## src/rtl/ctrl_pkg.sv

```systemverilog
// ctrl_pkg: shared encodings for the multicycle controller -- FSM states,
// RV32 base opcodes, datapath select encodings and the instruction-class
// record produced by ctrl_opclass.
package ctrl_pkg;

  typedef enum logic [2:0] {
    ST_FETCH  = 3'd0,
    ST_DECODE = 3'd1,
    ST_EXEC   = 3'd2,
    ST_MEM    = 3'd3,
    ST_WB     = 3'd4,
    ST_HALT   = 3'd5
  } state_t;

  localparam logic [6:0] OP_R     = 7'b0110011;
  localparam logic [6:0] OP_I     = 7'b0010011;
  localparam logic [6:0] OP_LUI   = 7'b0110111;
  localparam logic [6:0] OP_AUIPC = 7'b0010111;
  localparam logic [6:0] OP_BR    = 7'b1100011;
  localparam logic [6:0] OP_JAL   = 7'b1101111;
  localparam logic [6:0] OP_JALR  = 7'b1100111;
  localparam logic [6:0] OP_LD    = 7'b0000011;
  localparam logic [6:0] OP_ST    = 7'b0100011;

  // ALU operand A source
  localparam logic [1:0] ALU_A_REG  = 2'd0;
  localparam logic [1:0] ALU_A_ZERO = 2'd1;
  localparam logic [1:0] ALU_A_PC   = 2'd2;

  // ALU operand B source
  localparam logic ALU_B_REG = 1'b0;
  localparam logic ALU_B_IMM = 1'b1;

  // Register-file write source
  localparam logic [1:0] WB_ALU = 2'd0;
  localparam logic [1:0] WB_MEM = 2'd1;
  localparam logic [1:0] WB_PC4 = 2'd2;

  // Next-pc source
  localparam logic [1:0] PC_PLUS4  = 2'd0;
  localparam logic [1:0] PC_BRANCH = 2'd1;
  localparam logic [1:0] PC_JALR   = 2'd2;

  // One-hot instruction class; exactly one field is set for any opcode.
  typedef struct packed {
    logic r;
    logic i;
    logic lui;
    logic auipc;
    logic br;
    logic jal;
    logic jalr;
    logic ld;
    logic st;
    logic bad;
  } opclass_t;

endpackage

```

## src/rtl/ctrl_opclass.sv

```systemverilog
// ctrl_opclass: maps a 7-bit opcode to a one-hot instruction class.
// Anything outside the supported RV32 base opcodes is classed as bad.
module ctrl_opclass
  import ctrl_pkg::*;
(
  input  logic [6:0] opcode_i,
  output opclass_t   cls_o
);

  // Opcode to one-hot class lookup
  always_comb begin
    cls_o = '0;
    case (opcode_i)
      OP_R:     cls_o.r     = 1'b1;
      OP_I:     cls_o.i     = 1'b1;
      OP_LUI:   cls_o.lui   = 1'b1;
      OP_AUIPC: cls_o.auipc = 1'b1;
      OP_BR:    cls_o.br    = 1'b1;
      OP_JAL:   cls_o.jal   = 1'b1;
      OP_JALR:  cls_o.jalr  = 1'b1;
      OP_LD:    cls_o.ld    = 1'b1;
      OP_ST:    cls_o.st    = 1'b1;
      default:  cls_o.bad   = 1'b1;
    endcase
  end

endmodule

```

## src/rtl/multicycle_ctrl.sv

```systemverilog
// multicycle_ctrl: FETCH/DECODE/EXEC/MEM/WB controller for a multicycle
// RV32 datapath. Strobes and selects are decoded from the current state,
// the opcode of the latched instruction, mem_ack and br_taken, so a memory
// ack is acted upon in the cycle it arrives. Reset forces every output to
// its idle value in the same cycle, overriding mem_ack.
// Optional feature macro: CTRL_ILLEGAL_TRAP_EN -- when defined, an unknown
// opcode traps into HALT and sets the sticky illegal flag; otherwise it
// retires as a NOP.
module multicycle_ctrl
  import ctrl_pkg::*;
(
  input  logic        clk,
  input  logic        rst,
  input  logic [31:0] ir,
  input  logic        mem_ack,
  input  logic        br_taken,
  output logic        pc_we,
  output logic        ir_we,
  output logic        rf_we,
  output logic        mem_req,
  output logic        mem_we,
  output logic        addr_sel,
  output logic [1:0]  alu_a_sel,
  output logic        alu_b_sel,
  output logic [1:0]  wb_sel,
  output logic [1:0]  pc_src,
  output logic [2:0]  state,
  output logic [31:0] instret,
  output logic        illegal
);

  state_t      state_q, state_d;
  logic [31:0] instret_q, instret_d;
  opclass_t    cls_s;

  // Only the opcode field steers the controller.
  logic unused_ir_bits_s;
  assign unused_ir_bits_s = ^ir[31:7];

  ctrl_opclass u_opclass (
    .opcode_i (ir[6:0]),
    .cls_o    (cls_s)
  );

`ifdef CTRL_ILLEGAL_TRAP_EN
  logic illegal_q, illegal_d;
`endif

  // Next-state, retire counter and output strobe/select decode
  always_comb begin
    state_d   = state_q;
    instret_d = instret_q;
`ifdef CTRL_ILLEGAL_TRAP_EN
    illegal_d = illegal_q;
`endif
    pc_we     = 1'b0;
    ir_we     = 1'b0;
    rf_we     = 1'b0;
    mem_req   = 1'b0;
    mem_we    = 1'b0;
    addr_sel  = 1'b0;
    alu_a_sel = ALU_A_REG;
    alu_b_sel = ALU_B_REG;
    wb_sel    = WB_ALU;
    pc_src    = PC_PLUS4;
    if (rst) begin
      // Outputs stay idle; the register block performs the reset itself.
      state_d = ST_FETCH;
    end else begin
      case (state_q)
        ST_FETCH: begin
          mem_req  = 1'b1;
          addr_sel = 1'b0;
          if (mem_ack) begin
            ir_we   = 1'b1;
            pc_we   = 1'b1;
            pc_src  = PC_PLUS4;
            state_d = ST_DECODE;
          end else begin
            state_d = ST_FETCH;
          end
        end
        ST_DECODE: begin
          if (cls_s.bad) begin
`ifdef CTRL_ILLEGAL_TRAP_EN
            state_d   = ST_HALT;
            illegal_d = 1'b1;
`else
            // Unknown opcode retires as a NOP.
            state_d   = ST_FETCH;
            instret_d = instret_q + 32'd1;
`endif
          end else begin
            state_d = ST_EXEC;
          end
        end
        ST_EXEC: begin
          if (cls_s.br) begin
            alu_a_sel = ALU_A_REG;
            alu_b_sel = ALU_B_REG;
            pc_we     = br_taken;
            pc_src    = PC_BRANCH;
            state_d   = ST_FETCH;
            instret_d = instret_q + 32'd1;
          end else if (cls_s.jal || cls_s.jalr) begin
            rf_we     = 1'b1;
            wb_sel    = WB_PC4;
            pc_we     = 1'b1;
            pc_src    = cls_s.jalr ? PC_JALR : PC_BRANCH;
            state_d   = ST_FETCH;
            instret_d = instret_q + 32'd1;
          end else if (cls_s.ld || cls_s.st) begin
            alu_b_sel = ALU_B_IMM;
            state_d   = ST_MEM;
          end else if (cls_s.r || cls_s.i || cls_s.lui || cls_s.auipc) begin
            if (cls_s.lui) begin
              alu_a_sel = ALU_A_ZERO;
            end else if (cls_s.auipc) begin
              alu_a_sel = ALU_A_PC;
            end else begin
              alu_a_sel = ALU_A_REG;
            end
            alu_b_sel = cls_s.r ? ALU_B_REG : ALU_B_IMM;
            state_d   = ST_WB;
          end else begin
            // Bad opcodes never reach EXEC; retire defensively.
            state_d   = ST_FETCH;
            instret_d = instret_q + 32'd1;
          end
        end
        ST_MEM: begin
          // Request, address source and write enable are held steady
          // for the whole wait.
          mem_req  = 1'b1;
          addr_sel = 1'b1;
          mem_we   = cls_s.st;
          if (mem_ack) begin
            if (cls_s.ld) begin
              state_d = ST_WB;
            end else begin
              state_d   = ST_FETCH;
              instret_d = instret_q + 32'd1;
            end
          end else begin
            state_d = ST_MEM;
          end
        end
        ST_WB: begin
          rf_we     = 1'b1;
          wb_sel    = cls_s.ld ? WB_MEM : WB_ALU;
          state_d   = ST_FETCH;
          instret_d = instret_q + 32'd1;
        end
        ST_HALT: begin
          // Parked with all strobes low until reset.
          state_d = ST_HALT;
        end
        default: begin
          state_d = ST_FETCH;
        end
      endcase
    end
  end

  // State, retire counter and sticky flag registers with synchronous reset
  always_ff @(posedge clk) begin
    if (rst) begin
      state_q   <= ST_FETCH;
      instret_q <= 32'd0;
`ifdef CTRL_ILLEGAL_TRAP_EN
      illegal_q <= 1'b0;
`endif
    end else begin
      state_q   <= state_d;
      instret_q <= instret_d;
`ifdef CTRL_ILLEGAL_TRAP_EN
      illegal_q <= illegal_d;
`endif
    end
  end

  assign state   = rst ? ST_FETCH : state_q;
  assign instret = rst ? 32'd0 : instret_q;
`ifdef CTRL_ILLEGAL_TRAP_EN
  assign illegal = rst ? 1'b0 : illegal_q;
`else
  assign illegal = 1'b0;
`endif

endmodule
```

## config.mk

```make
export PLATFORM = ihp-sg13g2
export DESIGN_NAME = multicycle_ctrl
export DESIGN_NICKNAME = d
export VERILOG_FILES = /design/src/rtl/ctrl_pkg.sv /design/src/rtl/ctrl_opclass.sv /design/src/rtl/multicycle_ctrl.sv
export SDC_FILE = /design/constraint.sdc
export NUM_CORES = 1
export LEC_CHECK = 0
export BUFFER_PORTS_ARGS = -buffer_cell sg13g2_buf_2
export CORE_ASPECT_RATIO = 0.7
export CORE_MARGIN = 22
export CORE_UTILIZATION = 48
export CTS_CLUSTER_DIAMETER = 120
export CTS_CLUSTER_SIZE = 6
export DETAILED_ROUTE_END_ITERATION = 7
export GPL_TIMING_DRIVEN = 1
export PLACE_DENSITY = 0.79
export SLEW_MARGIN = 10
export SYNTH_ARGS = -nofsm -noshare
export SYNTH_HDL_FRONTEND = slang
export SYNTH_HIERARCHICAL = 1
export SYNTH_SLANG_ARGS = --single-unit
export TNS_END_PERCENT = 30
```

## constraint.sdc

```tcl
create_clock -name clk -period 1.5 [get_ports clk]
set_input_delay 0.15 -clock clk [delete_from_list [all_inputs] [get_ports clk]]
set_output_delay 0.15 -clock clk [all_outputs]
set_load 0.01 [all_outputs]
```

==> summary.md, run 1 <==
| Metric | Value |
|---|---|
| Outcome | `complete, no violations` |
| Worst skew pair latency | `0.23 ns` |
| CTS tree | `done` |
| Slew HR | `90.5%` |
| Initial Util | `50.2%` |
| Wl on Metal2 | `4890 µm` |
| Share of layout cells above drive strength 1 | `20.2%` |
| Die height | `123 µm` |
| CTS Hold Bufs | `0` |
| CP Capture Type | `flop` |
| Critical path, cell by cell | `buf_2 > nor2b_2 > nand4_1 > nor3_1 > or2_1 > nor4_2 > buf_2 > a22oi_1 > buf_2 > nand4_1 > mux2_1` |
| Via count | `2,295` |
| Slew Viols, Final | `0` |
| Fmax | `711 MHz` |
| Die ar. | `0.0193 mm²` |
| Most used cell, CP | `buf_2` |
| DRT antenna net count | `0` |
| Syn avg cell area | `14.9 µm²` |
| R2R depth | `6` |
| Well Taps | `0` |
| DR WL/cell | `20.7 µm` |
| Vias in the first global route | `2,287` |
| #FFs+latches synth | `35` |
| Ys Warns | `4` |
| Drt drc | `0` |
| Crit-path slowest cell | `nand4_1` |
| Fin crit share | `93.7%` |
| Post-synth top area cell | `dfrbpq_1` |
| # clock sinks | `35` |
| Register Area | `0.00171 mm²` |
| DR WL Metal4 | `189 µm` |
| Clk Tree Root Cell | `buf_4` |
| Slew @ Worst Pin | `0.238 ns` |
| Hold Vio Cnt, Final | `0` |
| Area after DPL | `0.00530 mm²` |
| Crit Path Category | `input port to flop` |
| Die X | `157 µm` |
| Largest net degree at the start of global routing | `9` |
| Final instance area | `0.00549 mm²` |
| Sequential fraction of the synthesis area | `40.0%` |
| WHS Path Cells | `2` |
| Port Buffers | `58` |
| Hold Path Class | `input port to flop` |
| Synth-to-layout area growth | `28.2%` |
| TritonRoute pass-1 iters | `4` |
| Leakage power | `210 nW` |
| Clock skew | `0.00328 ns` |
| Startpoint types | `input port` |
| Max H-tree Level | `3` |
| Share of the synthesized area in the top cell type | `40.0%` |
| Setup repair after global routing missed its margin | `yes` |
| Grt ovf | `0` |
| Initial antenna violation count | `0` |
| Final setup fails | `0` |
| Max VDD drop | `4.36 mV` |
| Global-route wire length before repair | `14,100 µm` |
| Worst-path clk slew | `0.04 ns` |
| Core Rows | `20` |
| Metal3 WL | `3850 µm` |
| Clk buf depth | `2` |
| Period minus WS final | `1.41 ns` |
| N_diodes | `0` |
| Drt total wl | `8930 µm` |
| Max-Cap Viols | `0` |
| # fillers | `479` |
| Synth top area cells | `dfrbpq_1 (40%), mux2_1 (11%), nor2_1 (8.3%)` |
| Max-fanout violation count | `0` |
| Worst path required time | `1.61 ns` |
| Crit path max fanout | `7` |
| Gpl congestion | `0.499` |
| CTS Buf Count | `9` |
| Core Footprint | `0.00853 mm²` |
| Tot Pwr | `1.83 mW` |
| Crit path arrival time | `1.52 ns` |
| Fin nets | `464` |
| Mapped Area | `0.00428 mm²` |
| Pwr dens | `334 mW/mm²` |
| Area of the multi-input gates | `0.00236 mm²` |
| Io pins | `85` |
| Synth cell types | `35` |
| Crit path largest cell delay | `0.17 ns` |
| Mapped Cells | `288` |
| 1st-iter DRT viols | `94` |
| Detailed placement HPWL | `7560 µm` |
| GRT Total Usage | `6.40%` |
| Routed vias/inst | `5.32` |
flip-flops by register name, indices dropped and copies added, names as in the netlist:
signal,flops
instret_q,32
state_q,3
cells in the final DEF (no fill, tap or decap), types with 2 or more instances in the layout:
cell,count
or2_1,2
nor2b_2,3
xnor2_1,4
and4_1,5
nor2_1,49
buf_2,63
nor4_2,3
nor4_1,3
nor3_1,9
and3_1,7
nor3_2,2
a21oi_1,8
a21o_1,4
tiehi,35
nor2b_1,34
nand4_1,8
buf_1,45
nand2_1,11
mux2_1,25
buf_4,10
o21ai_1,3
a22oi_1,4
a221oi_1,4
and2_1,6
nand3_1,19
dfrbpq_1,35
inv_1,20
nand2_2,3
worst max-delay path: cells and delay by family:
family                 cells  cell delay [ns]
buffers and inverters      3             0.31
and+or+nand+nor            6             0.77
muxes                      1             0.17
AOI/OAI and AO/OA          1             0.12
per-layer routing:
metal | GRT usage, % | vias to the layer above | part of all wire [%]
Metal2 | 16.0 | 999 | 55
Metal1 | - | 1264 | -
Metal4 | 0 | 0 | 2.1
Metal3 | 10.2 | 32 | 43
Metal5 | 0 | - | 0
layout make-up:
class | instances | area share, %
clock buffer | 9 | 2.38
clock inverter | 5 | 0.496
inverter | 15 | 1.49
multi-input combinational | 222 | 43.0
sequential | 35 | 31.2
tie | 36 | 4.76
timing repair buffer | 109 | 16.6
final timing paths:
check | startpoint | endpoint | slack (ns)
setup / recovery | ir[5] | instret_q[30]$_SDFFE_PP0P_ | 0.09
setup reg to reg | instret_q[5]$_SDFFE_PP0P_ | instret_q[30]$_SDFFE_PP0P_ | 0.11
hold reg to reg | instret_q[2]$_SDFFE_PP0P_ | instret_q[2]$_SDFFE_PP0P_ | 0.35
hold / removal | rst | state_q[0]$_SDFF_PP0_ | 0.09
synthesized netlist by cell type (all sizes together):
cell type	number
nor2	49
nor2b	37
dfrbpq	35
mux2	25
nand3	19
inv	15
buf	14
nand2	14
nor3	11
a21oi	8
and3	8
nand4	8
and2	6
and4	6
nor4	6
a21o	4
a221oi	4
a22oi	4
xnor2	4
o21ai	3
nand2b	2
or2	2
or3	1
or4	1
tiehi	1
tielo	1
per-stage QoR:
step,instances,hold slack (ns),setup slack [ns],util [%],TNS (ns)
detailed placement,415,0.332,-0.123,62.2,-1.73
finish,431,0.0938,0.0944,64.4,0
global route,431,0.0973,-0.0227,64.4,-0.0714
global placement,415,0.325,-0.0808,62.2,-0.831
CTS,429,0.0905,0.0448,64.0,0
floorplan,322,0.306,0.0760,-,0
power by group:
group	internal, mW	switching (mW)
Sequential	1.27	0.00266
Combinational	0.0419	0.0718
Clock	0.229	0.222
Total	1.54	0.296
kinds of logic after synthesis:
logic type                after synthesis  share of synthesized area [%]
AOI/OAI and AO/OA                      23                           5.88
and+or+nand+nor                       170                           36.9
DFF                                    35                           40.0
other                                   2                          0.339
muxes                                  25                           10.6
xor gates and xnor gates                4                           1.36
buffers and inverters                  29                           4.96
timing repair:
item | 4_1_cts | 5_1_grt
endpoints found under the hold margin | 0 | 0
setup buffers | 0 | 2
endpoints found under the setup margin | 0 | 10
resized for setup | 0 | 4
Note: power is estimated with default switching activity, not from simulation.
==> inputs of run 2 (changes only) <==
--- a/config.mk
+++ b/config.mk
@@ -8,12 +8,12 @@
 export BUFFER_PORTS_ARGS = -buffer_cell sg13g2_buf_2
 export CORE_ASPECT_RATIO = 0.7
 export CORE_MARGIN = 22
-export CORE_UTILIZATION = 48
+export CORE_UTILIZATION = 40
 export CTS_CLUSTER_DIAMETER = 120
 export CTS_CLUSTER_SIZE = 6
 export DETAILED_ROUTE_END_ITERATION = 7
 export GPL_TIMING_DRIVEN = 1
-export PLACE_DENSITY = 0.79
+export PLACE_DENSITY = 0.67
 export SLEW_MARGIN = 10
 export SYNTH_ARGS = -nofsm -noshare
 export SYNTH_HDL_FRONTEND = slang
==> run 2 against run 1 <==
  * Register-to-register slack is essentially flat
  * Die area grew 13%
  * Utilization shrank 10 points
  * First-iteration DRC count shrank 27%
  * Critical path depth shrank 5
  * Setup slack gained 0.018 ns
  * Sequential share of layout area shrank 0.33 points
  * Non-clock buffer count grew 2
  * Cell count grew 0.46%
  * Global-route usage shrank 0.78 points
  * Sequential power is essentially flat
  * Critical path type is now flop to flop
==> summary.md, run 2 (synthesized netlist as in run 1, its figures left out) <==
| Metric | Value |
|---|---|
| Critical path, cell by cell | `nand3_1 > nor4_2 > and2_1 > buf_2 > nand4_1 > mux2_1` |
| Crit path largest cell delay | `0.27 ns` |
| Slew @ Worst Pin | `0.246 ns` |
| Reg with most FFs | `instret_q` |
| DRT antenna net count | `0` |
| Setup Fix Bufs, Post-CTS | `0` |
| Net Sw Power | `0.297 mW` |
| Share of layout cells above drive strength 1 | `20.3%` |
| Worst skew pair latency | `0.22 ns` |
| Clk Tree Root Cell | `buf_4` |
| Detailed placement HPWL | `7380 µm` |
| Period minus WS final | `1.39 ns` |
| # clock sinks | `35` |
| Sw Ratio | `16.1%` |
| Global-route wire length before repair | `14,300 µm` |
| Routed vias/inst | `5.27` |
| Clock skew | `0.00362 ns` |
| Combinational cell fraction of total power | `6.5%` |
| Most used cells in the layout excluding fill and tap cells | `buf_2 (60), nor2_1 (47), buf_1 (47), nor2b_1 (35), tiehi (35)` |
| Grt ovf | `0` |
| Outcome | `complete, no violations` |
| Crit path max fanout | `6` |
| Max-Cap Viols | `0` |
| Port Buffers | `58` |
| Worst-path clk slew | `0.04 ns` |
| Die X | `168 µm` |
| Max FFs per register | `32` |
| Setup repair after global routing missed its margin | `no` |
| TritonRoute pass-1 iters | `4` |
| Drt total wl | `8840 µm` |
| Crit path arrival time | `1.50 ns` |
| Worst path required time | `1.61 ns` |
| Fmax | `720 MHz` |
| Biggest regs | `instret_q x32, state_q x3` |
| Drt drc | `0` |
| Initial antenna violation count | `0` |
| Hold Vio Cnt, Final | `0` |
| Setup TNS | `0 ns` |
| N_diodes | `0` |
| CTS Hold Bufs | `0` |
| Internal Power | `1.54 mW` |
| Die ar. | `0.0219 mm²` |
| GRT Total Usage | `5.62%` |
| Largest net degree at the start of global routing | `9` |
| Fin crit share | `92.5%` |
| Slew Viols, Final | `0` |
| CTS tree | `done` |
| Leakage power | `316 nW` |
| Reg power frac | `69.0%` |
| Max H-tree Level | `3` |
| Final setup fails | `0` |
| Vias in the first global route | `2,423` |
| Clk buf depth | `2` |
| Tot Pwr | `1.84 mW` |
| Gpl congestion | `0.501` |
| Place WS | `-0.0706 ns` |
| Synth-to-layout area growth | `29.7%` |
| Startpoint types | `flop` |
| Fin nets | `466` |
| 1st-iter DRT viols | `69` |
| Pwr dens | `331 mW/mm²` |
| Final WS setup | `0.112 ns` |
| Crit-path slowest cell | `nor4_2` |
| CP Capture Type | `flop` |
| Clk pwr share | `24.5%` |
| Crit Path Category | `flop to flop` |
| Hold Path Class | `input port to flop` |
| # fillers | `605` |
| Die height | `131 µm` |
| Max VDD drop | `3.71 mV` |
| Most common cell after layout, fill and taps aside | `buf_2` |
| Via count | `2,280` |
| Core Rows | `22` |
| CTS Buf Count | `9` |
| DR WL/cell | `20.4 µm` |
| Slew HR | `90.2%` |
| Well Taps | `0` |
| Io pins | `85` |
| Core Footprint | `0.0103 mm²` |
| Final core occ | `54.2%` |
| Initial Util | `41.8%` |
| Max-fanout violation count | `0` |
==> run 2: cell types whose count changed in the layout (fill, tap and decap cells not counted), sizes merged <==
cell  previous run  this run
buf            118       120
==> run 2: layout make-up <==
type	count	area, µm²	share of cell area [%]
Multi-Input combinational cell	222	2360	42.5
Inverter	15	81.6	1.47
Timing Repair Buffer	111	980	17.6
Clock buffer	9	131	2.35
Tie cell	36	261	4.70
Sequential cell	35	1720	30.9
Clock inverter	5	27.2	0.490
==> run 2: per-layer routing <==
metal | up-vias | track usage (%) | wire length (µm)
Metal1 | 1266 | - | -
Metal5 | - | 0 | 0
Metal2 | 998 | 13.3 | 4790
Metal3 | 16 | 9.57 | 3980
Metal4 | 0 | 0 | 69
==> run 2: critical path, delay by kind of cell (launching register included) <==
family        cells  cell delay, ns
mux               1            0.15
simple gates      4            0.78
flops             1            0.21
buf+inv           1            0.14
==> run 2: per-stage QoR <==
stage          cells  hold slack [ns]  cell area, µm²
2_1_floorplan    322            0.306            4540
3_3_place_gp     419            0.324            5390
3_5_place_dp     419            0.323            5390
4_1_cts          433            0.174            5540
5_1_grt          433            0.182            5560
6_report         433            0.189            5560
==> run 2: final timing paths <==
| check | start | end | slack (ns) | cells after the start |
|---|---|---|---|---|
| setup / recovery | instret_q[9]$_SDFFE_PP0P_ | instret_q[22]$_SDFFE_PP0P_ | 0.11 | 6 |
| setup reg to reg | instret_q[9]$_SDFFE_PP0P_ | instret_q[22]$_SDFFE_PP0P_ | 0.11 | 6 |
| hold / removal | mem_ack | state_q[0]$_SDFF_PP0_ | 0.19 | 3 |
| hold reg to reg | instret_q[0]$_SDFFE_PP0P_ | instret_q[0]$_SDFFE_PP0P_ | 0.34 | 2 |
==> run 2: power by group through the flow <==
stage,logic (mW),clock network [mW],registers (mW)
after floorplan,0.0635,0,1.28
after global placement,0.115,0,1.28
after detailed placement,0.117,0,1.28
after CTS,0.118,0.475,1.27
after global routing,0.135,0.510,1.27
final,0.120,0.451,1.27
==> run 2: timing repair <==
action                                  4_1_cts  5_1_grt
endpoints found under the setup margin        0        3
resized for setup                             0        4
hold endpoints to repair                      0        0
==> inputs of run 3 (changes only) <==
--- a/config.mk
+++ b/config.mk
@@ -13,7 +13,6 @@
 export CTS_CLUSTER_SIZE = 6
 export DETAILED_ROUTE_END_ITERATION = 7
 export GPL_TIMING_DRIVEN = 1
-export PLACE_DENSITY = 0.67
 export SLEW_MARGIN = 10
 export SYNTH_ARGS = -nofsm -noshare
 export SYNTH_HDL_FRONTEND = slang
==> constraint.sdc (replaced) <==
create_clock -name clk -period 1.79 [get_ports clk]
set_input_delay 0.179 -clock clk [delete_from_list [all_inputs] [get_ports clk]]
set_output_delay 0.179 -clock clk [all_outputs]
set_load 0.01 [all_outputs]
==> run 3 against run 2 <==
  * Largest cell class unchanged
  * Critical endpoint is now instret_q[16]$_SDFFE_PP0P_
  * Cell count down 6.5%
  * First-iteration DRC count down 16%
  * Global-route usage down 0.17 points
  * Clock skew about the same
  * Count of clock-buffer cells in the layout unchanged
==> summary.md, run 3 (synthesized netlist as in run 1, its figures left out) <==
| Metric | Value |
|---|---|
| Outcome | `complete, no violations` |
| Area of the multi-input gates | `0.00234 mm²` |
| Biggest regs | `instret_q x32, state_q x3` |
| R2R Path Start | `instret_q[5]$_SDFFE_PP0P_` |
| Synth-to-layout area growth | `23.2%` |
| Via count | `2,132` |
| Share of layout cells above drive strength 1 | `19.8%` |
| Slew HR | `88.8%` |
| Largest net degree at the start of global routing | `9` |
| Max-fanout violation count | `0` |
| Post-CTS sizing | `0` |
| Die ar. | `0.0219 mm²` |
| Most used cells in the layout excluding fill and tap cells | `buf_2 (60), nor2_1 (49), nor2b_1 (35), dfrbpq_1 (35), tiehi (35)` |
| Initial antenna violation count | `0` |
| Slew @ Worst Pin | `0.281 ns` |
| Leakage power | `327 nW` |
| Max FFs per register | `32` |
| Drt total wl | `8640 µm` |
| Hold Path Origin | `rst` |
| Register Area | `0.00171 mm²` |
| Hold EP | `state_q[0]$_SDFF_PP0_` |
| WHS Path Cells | `2` |
| Crit Path Category | `input port to flop` |
| Tot Pwr | `1.53 mW` |
| Initial Util | `41.8%` |
| Place WS | `0.0221 ns` |
| Setup TNS | `0 ns` |
| CTS Hold Bufs | `0` |
| Clock skew | `0.00333 ns` |
| Cell depth of the worst setup path | `11` |
| Area after DPL | `0.00512 mm²` |
| Crit path largest cell delay | `0.19 ns` |
| Well Taps | `0` |
| Buf/Inv on CP | `3` |
| R2r setup slk | `0.33 ns` |
| # fillers | `631` |
| CP Capture Type | `flop` |
| Crit-path slowest cell | `a221oi_1` |
| N_diodes | `0` |
| # clock sinks | `35` |
| Critical path, cell by cell | `buf_2 > nor2b_2 > nand4_1 > nor3_1 > or2_1 > nor4_2 > a221oi_1 > buf_4 > buf_1 > nand3_1 > mux2_1` |
| Worst path required time | `1.90 ns` |
| Worst-path clk slew | `0.04 ns` |
| DP Cell Count | `391` |
| Fmax | `640 MHz` |
| 1st-iter DRT viols | `58` |
| Port Buffers | `58` |
| Crit path max fanout | `8` |
| Global-route wire length before repair | `13,700 µm` |
| Crit path arrival time | `1.67 ns` |
| Hold Path Class | `input port to flop` |
| Hold Vio Cnt, Final | `0` |
| Detailed placement HPWL | `7080 µm` |
| CTS Buf Count | `9` |
| Fin crit share | `87.3%` |
| Layout Cells excl Fill | `405` |
| Clk Tree Root Cell | `buf_4` |
| Most common cell after layout, fill and taps aside | `buf_2` |
| Vias in the first global route | `2,282` |
| CTS tree | `done` |
| Gpl congestion | `0.504` |
| GRT Total Usage | `5.45%` |
| Core Footprint | `0.0103 mm²` |
| Final WS setup | `0.227 ns` |
| DRT antenna net count | `0` |
| Core Rows | `22` |
| CP delay by family, top | `simple AND/OR/NAND/NOR gates` |
| Period minus WS final | `1.56 ns` |
| Clk buf depth | `2` |
| DR WL/cell | `21.3 µm` |
| Setup Fix Bufs, Post-CTS | `0` |
| Final instance area | `0.00528 mm²` |
| Fin nets | `438` |
| Max VDD drop | `6.75 mV` |
| Die height | `131 µm` |
| Slew Viols, Final | `0` |
| Setup repair after global routing missed its margin | `no` |
| Final setup fails | `0` |
| Max H-tree Level | `3` |
| Io pins | `85` |
| TritonRoute pass-1 iters | `4` |
| Die X | `168 µm` |
| Grt ovf | `0` |
| Drt drc | `0` |
| Pwr dens | `289 mW/mm²` |
| Startpoint types | `input port` |
| Routed vias/inst | `5.26` |
| Worst skew pair latency | `0.23 ns` |
| Reg with most FFs | `instret_q` |
| R2R depth | `6` |
| RR Endpoint | `instret_q[22]$_SDFFE_PP0P_` |
| Max-Cap Viols | `0` |
[run 3: through the flow]
step	util, %	hold WS, ns
after floorplan	-	0.306
after global placement	49.9	0.327
after detailed placement	49.9	0.327
after CTS	51.4	0.125
after global routing	51.4	0.132
final	51.4	0.135
[run 3: final cells by class]
class | count | area share [%]
Multi-Input combinational cell | 222 | 44.4
Sequential cell | 35 | 32.5
Timing Repair Buffer | 83 | 13.6
Tie cell | 36 | 4.95
Clock buffer | 9 | 2.48
Inverter | 15 | 1.55
Clock inverter | 5 | 0.516
[run 3: how the worst max path moves through the flow]
stage	from	endpoint	slack, ns
2_1_floorplan	ir[5]	instret_q[9]$_SDFFE_PP0P_	0.25
3_3_place_gp	ir[5]	instret_q[16]$_SDFFE_PP0P_	0.09
3_5_place_dp	ir[5]	instret_q[16]$_SDFFE_PP0P_	0.02
4_1_cts	ir[5]	instret_q[16]$_SDFFE_PP0P_	0.27
5_1_grt	ir[5]	instret_q[16]$_SDFFE_PP0P_	0.08
6_report	ir[5]	instret_q[16]$_SDFFE_PP0P_	0.23
[run 3: worst register-to-register path, stage by stage, from the launching register on]
cell and delay [ns]:
dfrbpq_1 0.23, nand3_1 0.17, nor4_2 0.28, and2_1 0.20, buf_1 0.16, nand4_1 0.15
mux2_1 0.15
[run 3: per-layer routing]
layer	vias to the layer above	routed length, µm	track usage [%]
Metal1	1206	-	-
Metal2	907	4760	13.1
Metal3	19	3820	9.14
Metal4	0	60	0
Metal5	-	0	0
[run 3: where the power goes]
| group | internal, mW | switching [mW] |
|---|---|---|
| logic | 0.0293 | 0.0549 |
| clock network | 0.192 | 0.185 |
| registers | 1.06 | 0.00323 |
